## config.mk

```make
export PLATFORM = ihp-sg13g2
export DESIGN_NAME = prio_encoder_7seg
export DESIGN_NICKNAME = d
export VERILOG_FILES = /design/src/rtl/prio_encoder_7seg.sv
export SDC_FILE = /design/constraint.sdc
export NUM_CORES = 1
export LEC_CHECK = 0
export ABC_AREA = 1
export CAP_MARGIN = 5
export CORE_AREA = 20 20 99 102
export CTS_BUF_LIST = sg13g2_buf_8
export DETAILED_ROUTE_END_ITERATION = 7
export DIE_AREA = 0 0 119 122
export DONT_BUFFER_PORTS = 1
export PLACE_DENSITY_LB_ADDON = 0.25
export SLEW_MARGIN = 20
export SYNTH_ARGS = -nofsm -noshare
export SYNTH_HDL_FRONTEND = slang
export SYNTH_SLANG_ARGS = --single-unit
```

## constraint.sdc

```tcl
create_clock -name clk -period 1.16 [get_ports clk]
set_clock_uncertainty 0.2 [all_clocks]
set_input_delay 0.348 -clock clk [delete_from_list [all_inputs] [get_ports clk]]
set_output_delay 0.348 -clock clk [all_outputs]
set_load 0.01 [all_outputs]
```

## src/rtl/prio_encoder_7seg.sv

```systemverilog
// Debounced N-input priority encoder driving a single active-low 7-segment digit.
// Adds a hold (freeze) input and a one-cycle pulse whenever {valid,code} changes.
module prio_encoder_7seg #(
  parameter int unsigned N            = 8,
  parameter int unsigned DEB_CYCLES   = 4,
  parameter int unsigned MSB_PRIORITY = 1,
  localparam int unsigned W           = $clog2(N)
) (
  input  logic         clk,
  input  logic         rst_n,
  input  logic [N-1:0] in,
  input  logic         hold,
  output logic [W-1:0] code,
  output logic         valid,
  output logic         changed,
  output logic [6:0]   seg
);

  // A one-bit counter still exists when DEB_CYCLES is 1; it simply never counts.
  localparam int unsigned CW = (DEB_CYCLES > 1) ? $clog2(DEB_CYCLES) : 1;
  localparam logic [CW-1:0] CntMax = CW'(DEB_CYCLES - 1);
  localparam logic [6:0] SegDash = 7'b0111111;

  logic [N-1:0]         s1_q, s1_d;
  logic [N-1:0]         s2_q, s2_d;
  logic [N-1:0]         deb_q, deb_d;
  logic [N-1:0][CW-1:0] cnt_q, cnt_d;

  logic [W-1:0] enc_code;
  logic         enc_valid;
  logic [3:0]   glyph_idx;
  logic [6:0]   glyph;

  logic [W-1:0] code_q, code_d;
  logic         valid_q, valid_d;
  logic         changed_q, changed_d;
  logic [6:0]   seg_q, seg_d;

  // Synchroniser and debouncer next state
  always_comb begin
    s1_d  = in;
    s2_d  = s1_q;
    deb_d = deb_q;
    cnt_d = cnt_q;
    for (int i = 0; i < int'(N); i++) begin
      if (s2_q[i] == deb_q[i]) begin
        cnt_d[i] = '0;
      end else if (cnt_q[i] == CntMax) begin
        deb_d[i] = s2_q[i];
        cnt_d[i] = '0;
      end else begin
        cnt_d[i] = cnt_q[i] + CW'(1);
      end
    end
  end

  // The last matching index in scan order wins, so scan direction sets priority.
  always_comb begin
    enc_code  = '0;
    enc_valid = |deb_q;
    for (int i = 0; i < int'(N); i++) begin
      if (MSB_PRIORITY != 0) begin
        if (deb_q[i]) enc_code = W'(i);
      end else begin
        if (deb_q[int'(N) - 1 - i]) enc_code = W'(int'(N) - 1 - i);
      end
    end
  end

  always_comb begin
    glyph_idx = 4'(enc_code);
    glyph     = SegDash;
    if (enc_valid) begin
      unique case (glyph_idx)
        4'h0: glyph = 7'b1000000;
        4'h1: glyph = 7'b1111001;
        4'h2: glyph = 7'b0100100;
        4'h3: glyph = 7'b0110000;
        4'h4: glyph = 7'b0011001;
        4'h5: glyph = 7'b0010010;
        4'h6: glyph = 7'b0000010;
        4'h7: glyph = 7'b1111000;
        4'h8: glyph = 7'b0000000;
        4'h9: glyph = 7'b0010000;
        4'hA: glyph = 7'b0001000;
        4'hB: glyph = 7'b0000011;
        4'hC: glyph = 7'b1000110;
        4'hD: glyph = 7'b0100001;
        4'hE: glyph = 7'b0000110;
        4'hF: glyph = 7'b0001110;
        default: glyph = SegDash;
      endcase
    end
  end

  always_comb begin
    code_d    = code_q;
    valid_d   = valid_q;
    seg_d     = seg_q;
    changed_d = 1'b0;
    if (!hold) begin
      code_d    = enc_code;
      valid_d   = enc_valid;
      seg_d     = glyph;
      changed_d = ({enc_valid, enc_code} != {valid_q, code_q});
    end
  end

  always_ff @(posedge clk or negedge rst_n) begin
    if (!rst_n) begin
      s1_q      <= '0;
      s2_q      <= '0;
      deb_q     <= '0;
      cnt_q     <= '0;
      code_q    <= '0;
      valid_q   <= 1'b0;
      changed_q <= 1'b0;
      seg_q     <= SegDash;
    end else begin
      s1_q      <= s1_d;
      s2_q      <= s2_d;
      deb_q     <= deb_d;
      cnt_q     <= cnt_d;
      code_q    <= code_d;
      valid_q   <= valid_d;
      changed_q <= changed_d;
      seg_q     <= seg_d;
    end
  end

  assign code    = code_q;
  assign valid   = valid_q;
  assign changed = changed_q;
  assign seg     = seg_q;

endmodule

```

# Yosys cells after proc, flatten, opt, wreduce, memory -nomap -nowiden
# Memories as Yosys holds them, arrays and structs flattened.
# Index checks and enable logic that the tools add are counted.
# op_classes
n_bitwise	8
n_reduce_logical	9
add_sub_neg	8
eq_ne	17
muxes	25
# op_table
op	n
two-way mux 2 bit	16
two-way mux 3 bit	6
adder 2 x 1 -> 2 bit (second input constant)	8
== test 2 bit (second input constant)	8
AND reduction 2 bit	8
== test 1 bit	8
inverter 1 bit	8
OR reduction 8 bit	1
two-way mux 7 bit	1
!= test 4 bit	1
two-way mux 1 bit	2
# totals
in_bits	11
rom_bits	56
elab_cells	90
ff_bits	52
out_inout_bits	12
mem_count	1
# memory_table
name	words	word_bits	rd	rd_clocked_by_memory_dff	write_ports	line_no	text
(no name shown)	8	7	1	0	0	74	unique case (glyph_idx)

# Logic depth before layout (Yosys ltp)
# Gate-level depths: netlist of run 1.
# logic_depth
word_depth	9
depth_mapped	10
mapped_depth_nobuf	10

# Least setup slack after synthesis of run 1
# Ideal clock, no wire load.
# synth_timing
kind	input port to flip-flop
start	in hold
end	reg code_q[1] (netlist: code[1])
n_path_buf	1
t_arrival_ps	748
setup_time_ps	122
path_stages	3
t_required_ps	838
setup_slack_ps	90
cell_sequence	buf_2 -> inv_1 -> mux2_1
# synth_rtl
element	line_no	text
start: declaration	12	input logic hold,
end signal: assignment	124	code_q <= code_d;
end: declaration	34	logic [W-1:0] code_q, code_d;
# No word-level cell between the ends.

# Final worst setup path of run 1
# layout_timing
start	reg deb_q[7]
end	reg seg_q[3] (netlist: seg[3])
# layout_via
elab_chain_len	3
word_cells_on_any_way	4
cone_classes	mux (2); reduce/logical (1); memory (1)
# layout_lines
element	line_no	text
start: declaration	26	logic [N-1:0] deb_q, deb_d;
start signal: assignment	113	deb_q <= '0;
start signal: assignment	122	deb_q <= deb_d;
two-way mux 3 bit	63	if (deb_q[i]) enc_code = W'(i);
memory read (8 x 7 bit)	--	
two-way mux 7 bit *	73	if (enc_valid) begin
end signal: assignment	118	seg_q <= SegDash;
end signal: assignment	127	seg_q <= seg_d;
end: declaration	37	logic [6:0] seg_q, seg_d;
# Every way passes the cells marked *; elsewhere a longest branch is shown, timed or not.
# A chain may end at the register's enable or synchronous reset.

==> results of run 1 <==
## worst reg2reg max path, delay by kind of cell, from the launching register on
| family | cells | stage delay (ns) |
|---|---|---|
| AND/OR/NAND/NOR | 5 | 0.41 |
| flip-flops | 1 | 0.24 |
| AO/OA/AOI/OAI | 1 | 0.10 |
## final cells by class
type,count,area [um^2]
multi-input cells,109,998
fillers,259,1710
clock buffers,9,212
inverters,29,161
clock inverters,4,21.8
repair buffers,21,298
flip-flops and latches,52,2550
## stage by stage
step                cells  util (%)  setup TNS (ns)  hold slack (ns)  instance area, um^2
finish                224      71.3               0           0.0304                 4240
global route          224      71.3        -0.00588           0.0257                 4240
CTS                   222      70.9               0           0.0259                 4220
detailed placement    193      62.6               0          -0.0158                 3720
global placement      193      62.6               0          -0.0161                 3720
floorplan             191         -               0          -0.0164                 3710
## layer usage
metal   part of all wire (%)  wire length [um]  vias up  track usage (%)
Metal1                     -                 -      710                -
Metal2                    57              2720      565             13.8
Metal3                    42              2040       11             7.69
Metal4                   1.0                50        0                0
Metal5                     0                 0        -                0
## layout by cell type, fill, tap and decap left out, drive strengths merged
cell type    Yosys  final
mux2             1      1
nor4             2      2
buf              1     14
a22oi            1      1
dfrbpq          52     52
a21oi           12     12
nor3             8      8
o21ai            8      8
nand3b           1      1
a21o             1      1
xnor2           11     11
nor2            35     35
nand3            4      4
inv             29     33
nand2           25     25
dlygate4sd3      0     16
## power by group through the flow
stage	logic, W	clock network (W)	registers (W)
2_1_floorplan	0.000573	0	0.00333
3_3_place_gp	0.000702	0	0.00337
3_5_place_dp	0.000738	0	0.00340
4_1_cts	0.000775	0.00101	0.00338
5_1_grt	0.000915	0.00108	0.00342
6_report	0.000788	0.000984	0.00337
## path summary, 6_finish.rpt
check	cells past startpoint	slack, ns	endpoint
worst max-delay path	6	0.08	seg[3]
worst min-delay path	1	0.03	changed
worst max register to register	6	0.08	seg[3]
worst min register to register	1	0.06	cnt_q[12]
max in group asynchronous	0	0.65	cnt_q[7]
min in group asynchronous	0	0.08	s1_q[5]
## sequential cells by signal, summed over array words and instances, names as in the netlist
signal / flops
s1_q: 8
code: 3
changed: 1
cnt_q: 16
deb_q: 8
valid: 1
s2_q: 8
seg: 7
## kinds of logic (layout without fill, tap and decap cells)
family	Yosys count	in the layout
xor gates and xnor gates	11	11
AOI/OAI and AO/OA	22	22
and+or+nand+nor	75	75
muxes	1	1
DFF	52	52
buffers and inverters	30	63
## what timing repair did
item | CTS | global route
hold buffers | 16 | 0
resized for setup | 0 | 4
setup endpoints to repair | 0 | 4
setup buffers | 0 | 2
hold endpoints to repair | 16 | 0
==> flow_summary_export.csv, run 1 <==
group,metric,value,unit
run_status,status,"finished clean",
floorplan,die_w,119,um
global_routing,antenna_violations_before_repair,0,
power_and_ir_drop,p_switching,0.00110,W
worst_hold_path,holdCritStartpoint,"hold",
floorplan,chipHeight,122,um
detailed_routing,ant_nets,0,
floorplan,overall_die_area,14500,um^2
floorplan,floorplan.rows,20,
setup_path,critPathTopFamily,"simple AND/OR/NAND/NOR gates",
yosys,complex_gate_fraction_of_the_synthesized_area,5.52,%
power_and_ir_drop,clkPwrFrac,19.1,%
setup_path,crit_start,"deb_q[7]",
yosys,synth.area.mux_share,0.489,%
floorplan,floorplan.initialDensity,62.3,%
setup_path,endpoint_kind,"flop",
detailed_routing,finalWirelength,4.82,mm
timing,slew-limit-headroom,92.1,%
clock_network,root_buffer,"buf_8",
global_routing,grt_residual_overflow,0,
detailed_routing,route.detailed.drc,0,
yosys,synth_area,3710,um^2
power_and_ir_drop,p_leak,136,nW
power_and_ir_drop,comb_power_share,15.3,%
detailed_routing,routed-via-count,1286,
yosys,synth.yosys.seq_area_share,68.7,%
timing,hold_violations,0,
place,number_of_buffers_inserted_by_port_buffering,0,
clock_network,clk_latency,0.17,ns
timing,final_max_slew_viol_count,0,
clock_network,cts_max_path_buffers,2,
yosys,synthesized_area_fraction_occupied_by_and_or_nand_nor_cells,16.5,%
setup_path,crit_chain,"nor2_2 -> nand2_2 -> nor2_2 -> nor2_2 -> nand3b_1 -> o21ai_1",
clock_network,clk_pin_slew,0.03,ns
yosys,synth.cells.most_frequent,"52 x dfrbpq_1, 30 x nor2_1, 28 x inv_1",
clock_network,cts_tree,"built",
timing,tightestPinTransition,0.199,ns
setup_path,critical_path_arrival,0.92,ns
setup_path,timing.critical_path.buf_inv,0,
yosys,post_synth.cell_area_avg,19.4,um^2
power_and_ir_drop,report.power.total,0.00514,W
timing,setup_viol_count_final,0,
setup_path,path_max_fanout,5,
clock_network,htree_levels,3,
yosys,count_of_mapped_cells_out_of_synthesis,191,
global_routing,grt_pass1_vias,1350,
setup_path,critical_path_required,1.00,ns
floorplan,core_area,5950,um^2
yosys,synthDominantAreaCellType,"dfrbpq_1",
timing,fanout_violations,0,
job,drv_cap,0,
floorplan,taps,0,
clock_network,cts_bufs_inserted,9,
timing,final_min_period_over_clock_period,92.9,%
clock_network,cts_num_sinks,52,
detailed_routing,starting_drc_count_in_detailed_routing,49,
detailed_routing,routed_length_per_instance,21.5,um
timing,least_setup_slack_across_all_paths_after_layout,0.0829,ns
worst_hold_path,worst_hold_path_type,"input pin to flop",
yosys,synth_ff_type,"dfrbpq_1",
detailed_routing,vias_per_cell,5.74,
place,dp_slack,0.0594,ns
setup_path,kind_of_start_point_of_the_critical_path,"flop",
yosys,yosys.area_share.xor_xnor,4.30,%
setup_path,critPathSlowestCell,"dfrbpq_1",
yosys,syn_warnings,1,
cells_and_area,layout-area-overhead-vs-synth,14.3,%
place,dp.final_hpwl,3.36,mm
setup_path,cpMostUsedCell,"nor2_2",
power_and_ir_drop,max-vdd-ir-drop,12.8,mV
cells_and_area,layout.nets,233,
cells_and_area,insertedDiodeCount,0,
global_routing,track_usage,5.15,%
timing,max_freq,928,MHz
cells_and_area,final_layout_size_suffix_gt1_share,10.3,%
setup_path,crit_type,"flop to flop",
yosys,yosys_register_bits,52,
power_and_ir_drop,switching_fraction,21.5,%
timing,period_needed,1.08,ns
detailed_routing,drt_first_pass_iters,4,
global_routing,grt_first_pass_wirelength,8.07,mm
power_and_ir_drop,internal-power,0.00404,W
yosys,top_post_synthesis_cells_by_area,"dfrbpq_1 69%, nor2_1 5.9%, xnor2_1 4.3%",
yosys,synth_most_common_cell,"dfrbpq_1",
floorplan,pin_count,23,
global_routing,grt_max_degree,53,
place,globalplace.congestion,0.484,
yosys,syn_nets,202,
setup_path,reg2reg_from,"deb_q[7]",
yosys,netlist.area_leader.share,68.7,%
setup_path,max_stage_delay,0.24,ns
power_and_ir_drop,power.density,1210,nW/um^2
yosys,synth.lib_cells_used.distinct,18,
power_and_ir_drop,pwr-share-seq,65.5,%
yosys,synth_comb_area_leader,"simple AND/OR/NAND/NOR gates",
(Power assumes the default switching activity.)
==> inputs of run 2 (changes only) <==
--- a/config.mk
+++ b/config.mk
@@ -6,11 +6,12 @@
 export NUM_CORES = 1
 export LEC_CHECK = 0
 export ABC_AREA = 1
+export ABC_CLOCK_PERIOD_IN_PS = 1160
 export CAP_MARGIN = 5
-export CORE_AREA = 20 20 99 102
-export CTS_BUF_LIST = sg13g2_buf_8
+export CORE_AREA = 20 20 104 107
+export CTS_BUF_LIST = sg13g2_buf_2
 export DETAILED_ROUTE_END_ITERATION = 7
-export DIE_AREA = 0 0 119 122
+export DIE_AREA = 0 0 124 127
 export DONT_BUFFER_PORTS = 1
 export PLACE_DENSITY_LB_ADDON = 0.25
 export SLEW_MARGIN = 20
==> run 2 against run 1 <==
The run now ends with negative hold slack unresolved. Critical path depth down 2. Cell count shrank 2.7%. Via count down 3.3%. Hold slack got worse by 0.044 ns.
==> flow_summary_export.csv, run 2 (synthesis results as in run 1) <==
group,metric,value,unit
floorplan,floorplan.rows,22,
floorplan,chipHeight,127,um
detailed_routing,metal3RoutedLength,2.10,mm
power_and_ir_drop,p_switching,0.00105,W
timing,period_needed,1.13,ns
setup_path,critical_path_cell_count,4,
power_and_ir_drop,power.density,1150,nW/um^2
clock_network,root_buffer,"buf_2",
cells_and_area,register_with_the_most_flip_flops,"cnt_q",
clock_network,cts_num_sinks,52,
cells_and_area,insertedDiodeCount,0,
clock_network,cts_max_path_buffers,2,
detailed_routing,routed-via-count,1243,
floorplan,overall_die_area,15700,um^2
setup_path,critPathTopFamily,"buffers and inverters",
detailed_routing,finalWirelength,4.77,mm
power_and_ir_drop,internal-power,0.00360,W
worst_hold_path,worst_hold_path_type,"input pin to asynchronous set/reset pin",
timing,least_setup_slack_across_all_paths_after_layout,0.0271,ns
cells_and_area,mostFrequentLayoutCell,"dfrbpq_1",
detailed_routing,routedLengthmetal2,2.56,mm
global_routing,grt_pass1_vias,1308,
floorplan,die_w,124,um
timing,slew-limit-headroom,90.6,%
detailed_routing,drt_first_pass_iters,4,
setup_path,critical_path_arrival,1.07,ns
cells_and_area,layout-area-overhead-vs-synth,8.61,%
timing,setup_viol_count_final,0,
clock_network,cts_tree,"built",
power_and_ir_drop,switching_fraction,22.5,%
detailed_routing,vias_per_cell,5.70,
detailed_routing,routed_length_per_instance,21.9,um
power_and_ir_drop,p_leak,200,nW
global_routing,grt_residual_overflow,0,
power_and_ir_drop,clkPwrFrac,11.0,%
clock_network,cts_bufs_inserted,9,
detailed_routing,route.detailed.drc,0,
timing,fanout_violations,0,
setup_path,max_stage_delay,0.39,ns
setup_path,path_max_fanout,4,
setup_path,critPathSlowestCell,"dlygate4sd3_1",
place,globalplace.congestion,0.485,
place,number_of_buffers_inserted_by_port_buffering,0,
detailed_routing,starting_drc_count_in_detailed_routing,46,
global_routing,antenna_violations_before_repair,0,
floorplan,floorplan.initialDensity,53.4,%
floorplan,taps,0,
global_routing,track_usage,4.52,%
timing,final_max_slew_viol_count,0,
timing,final_min_period_over_clock_period,97.7,%
cells_and_area,final_layout_size_suffix_gt1_share,12.4,%
timing,final.hold.worst_slack,-0.0132,ns
setup_path,critical_path_required,1.10,ns
cells_and_area,largest_register_ff_count,16,
timing,finalSetupTns,0,ns
floorplan,core_area,6950,um^2
setup_path,endpoint_kind,"flop",
power_and_ir_drop,comb_power_share,16.7,%
timing,max_freq,883,MHz
detailed_routing,wire_length_on_metal4,87,um
cells_and_area,layout.cells.most_common_list,"46 x dfrbpq_1, 31 x inv_1, 30 x nor2_1, 20 x nand2_1, 12 x a21oi_1",
place,dp.final_hpwl,3.36,mm
timing,rsz_0062_raised_after_global_routing,"false",
power_and_ir_drop,max-vdd-ir-drop,7.20,mV
setup_path,crit_chain,"dlygate4sd3_1 -> nor2_2 -> nand3b_1 -> o21ai_1",
setup_path,crit_type,"input pin to flop",
timing,tightestPinTransition,0.235,ns
cells_and_area,final_core_occ,58.0,%
run_status,violated_checks,"negative hold slack",
detailed_routing,ant_nets,0,
timing,hold_violations,44,
clock_network,clk_latency,0.26,ns
floorplan,pin_count,23,
job,drv_cap,0,
setup_path,crit_start,"hold",
setup_path,reg2reg_from,"deb_q[7]",
setup_path,kind_of_start_point_of_the_critical_path,"input pin",
cells_and_area,layout.nets,227,
global_routing,grt_max_degree,46,
clock_network,htree_levels,3,
setup_path,timing.critical_path.buf_inv,1,
global_routing,grt_first_pass_wirelength,7.80,mm
cells_and_area,fill_cells,373,
place,dp_slack,0.0882,ns
setup_path,r2r_slack,0.07,ns
run_status,status,"finished with violations",
power_and_ir_drop,pwr-share-seq,72.3,%
clock_network,clk_pin_slew,0.07,ns
setup_path,cells_on_worst_reg2reg_path,4,
-- run 2: layer usage --
metal,GRT usage (%),share of wire (%)
Metal2,11.7,54
Metal5,0,0.57
Metal4,0,1.8
Metal3,7.04,44
-- run 2: repair_timing --
item | 4_1_cts | 5_1_grt
setup endpoints to repair | 0 | 4
setup buffers | 0 | 1
hold buffers | 10 | 1
resized for setup | 0 | 8
hold endpoints to repair | 21 | 45
-- run 2: area by class of cell --
class | instances | area, um^2 | area share (%)
clock buffers | 9 | 81.6 | 2.03
inverters | 29 | 161 | 4.01
flip-flops and latches | 52 | 2560 | 63.5
clock inverters | 4 | 21.8 | 0.540
repair buffers | 15 | 209 | 5.18
multi-input cells | 109 | 998 | 24.8
-- run 2: path summary, 6_finish.rpt --
path	endpoint
max	seg[3]
min	cnt_q[13]
max reg2reg	seg[3]
min reg2reg	s2_q[5]
max in group asynchronous	s1_q[5]
min in group clk	s2_q[5]
-- run 2: per-stage QoR --
stage	instances	total power (W)	area [um^2]	hold WS, ns
2_1_floorplan	191	0.00390	3710	-0.0164
3_3_place_gp	193	0.00408	3720	-0.0159
3_5_place_dp	193	0.00413	3720	-0.0145
4_1_cts	216	0.00465	3990	0.00354
5_1_grt	218	0.00488	4030	-0.0391
6_report	218	0.00464	4030	-0.0132
-- run 2: power groups by stage --
stage	clock (W)	sequential [W]	combinational (W)
2_1_floorplan	0	0.00333	0.000573
3_3_place_gp	0	0.00337	0.000707
3_5_place_dp	0	0.00339	0.000736
4_1_cts	0.000538	0.00335	0.000761
5_1_grt	0.000598	0.00340	0.000885
6_report	0.000510	0.00336	0.000775
-- run 2: worst register-to-register path: cells and delay by family (launching register included) --
| family | cells | stage delay, ns |
|---|---|---|
| buffers and inverters | 1 | 0.13 |
| and+or+nand+nor | 2 | 0.37 |
| DFF | 1 | 0.22 |
| AOI/OAI and AO/OA | 1 | 0.06 |
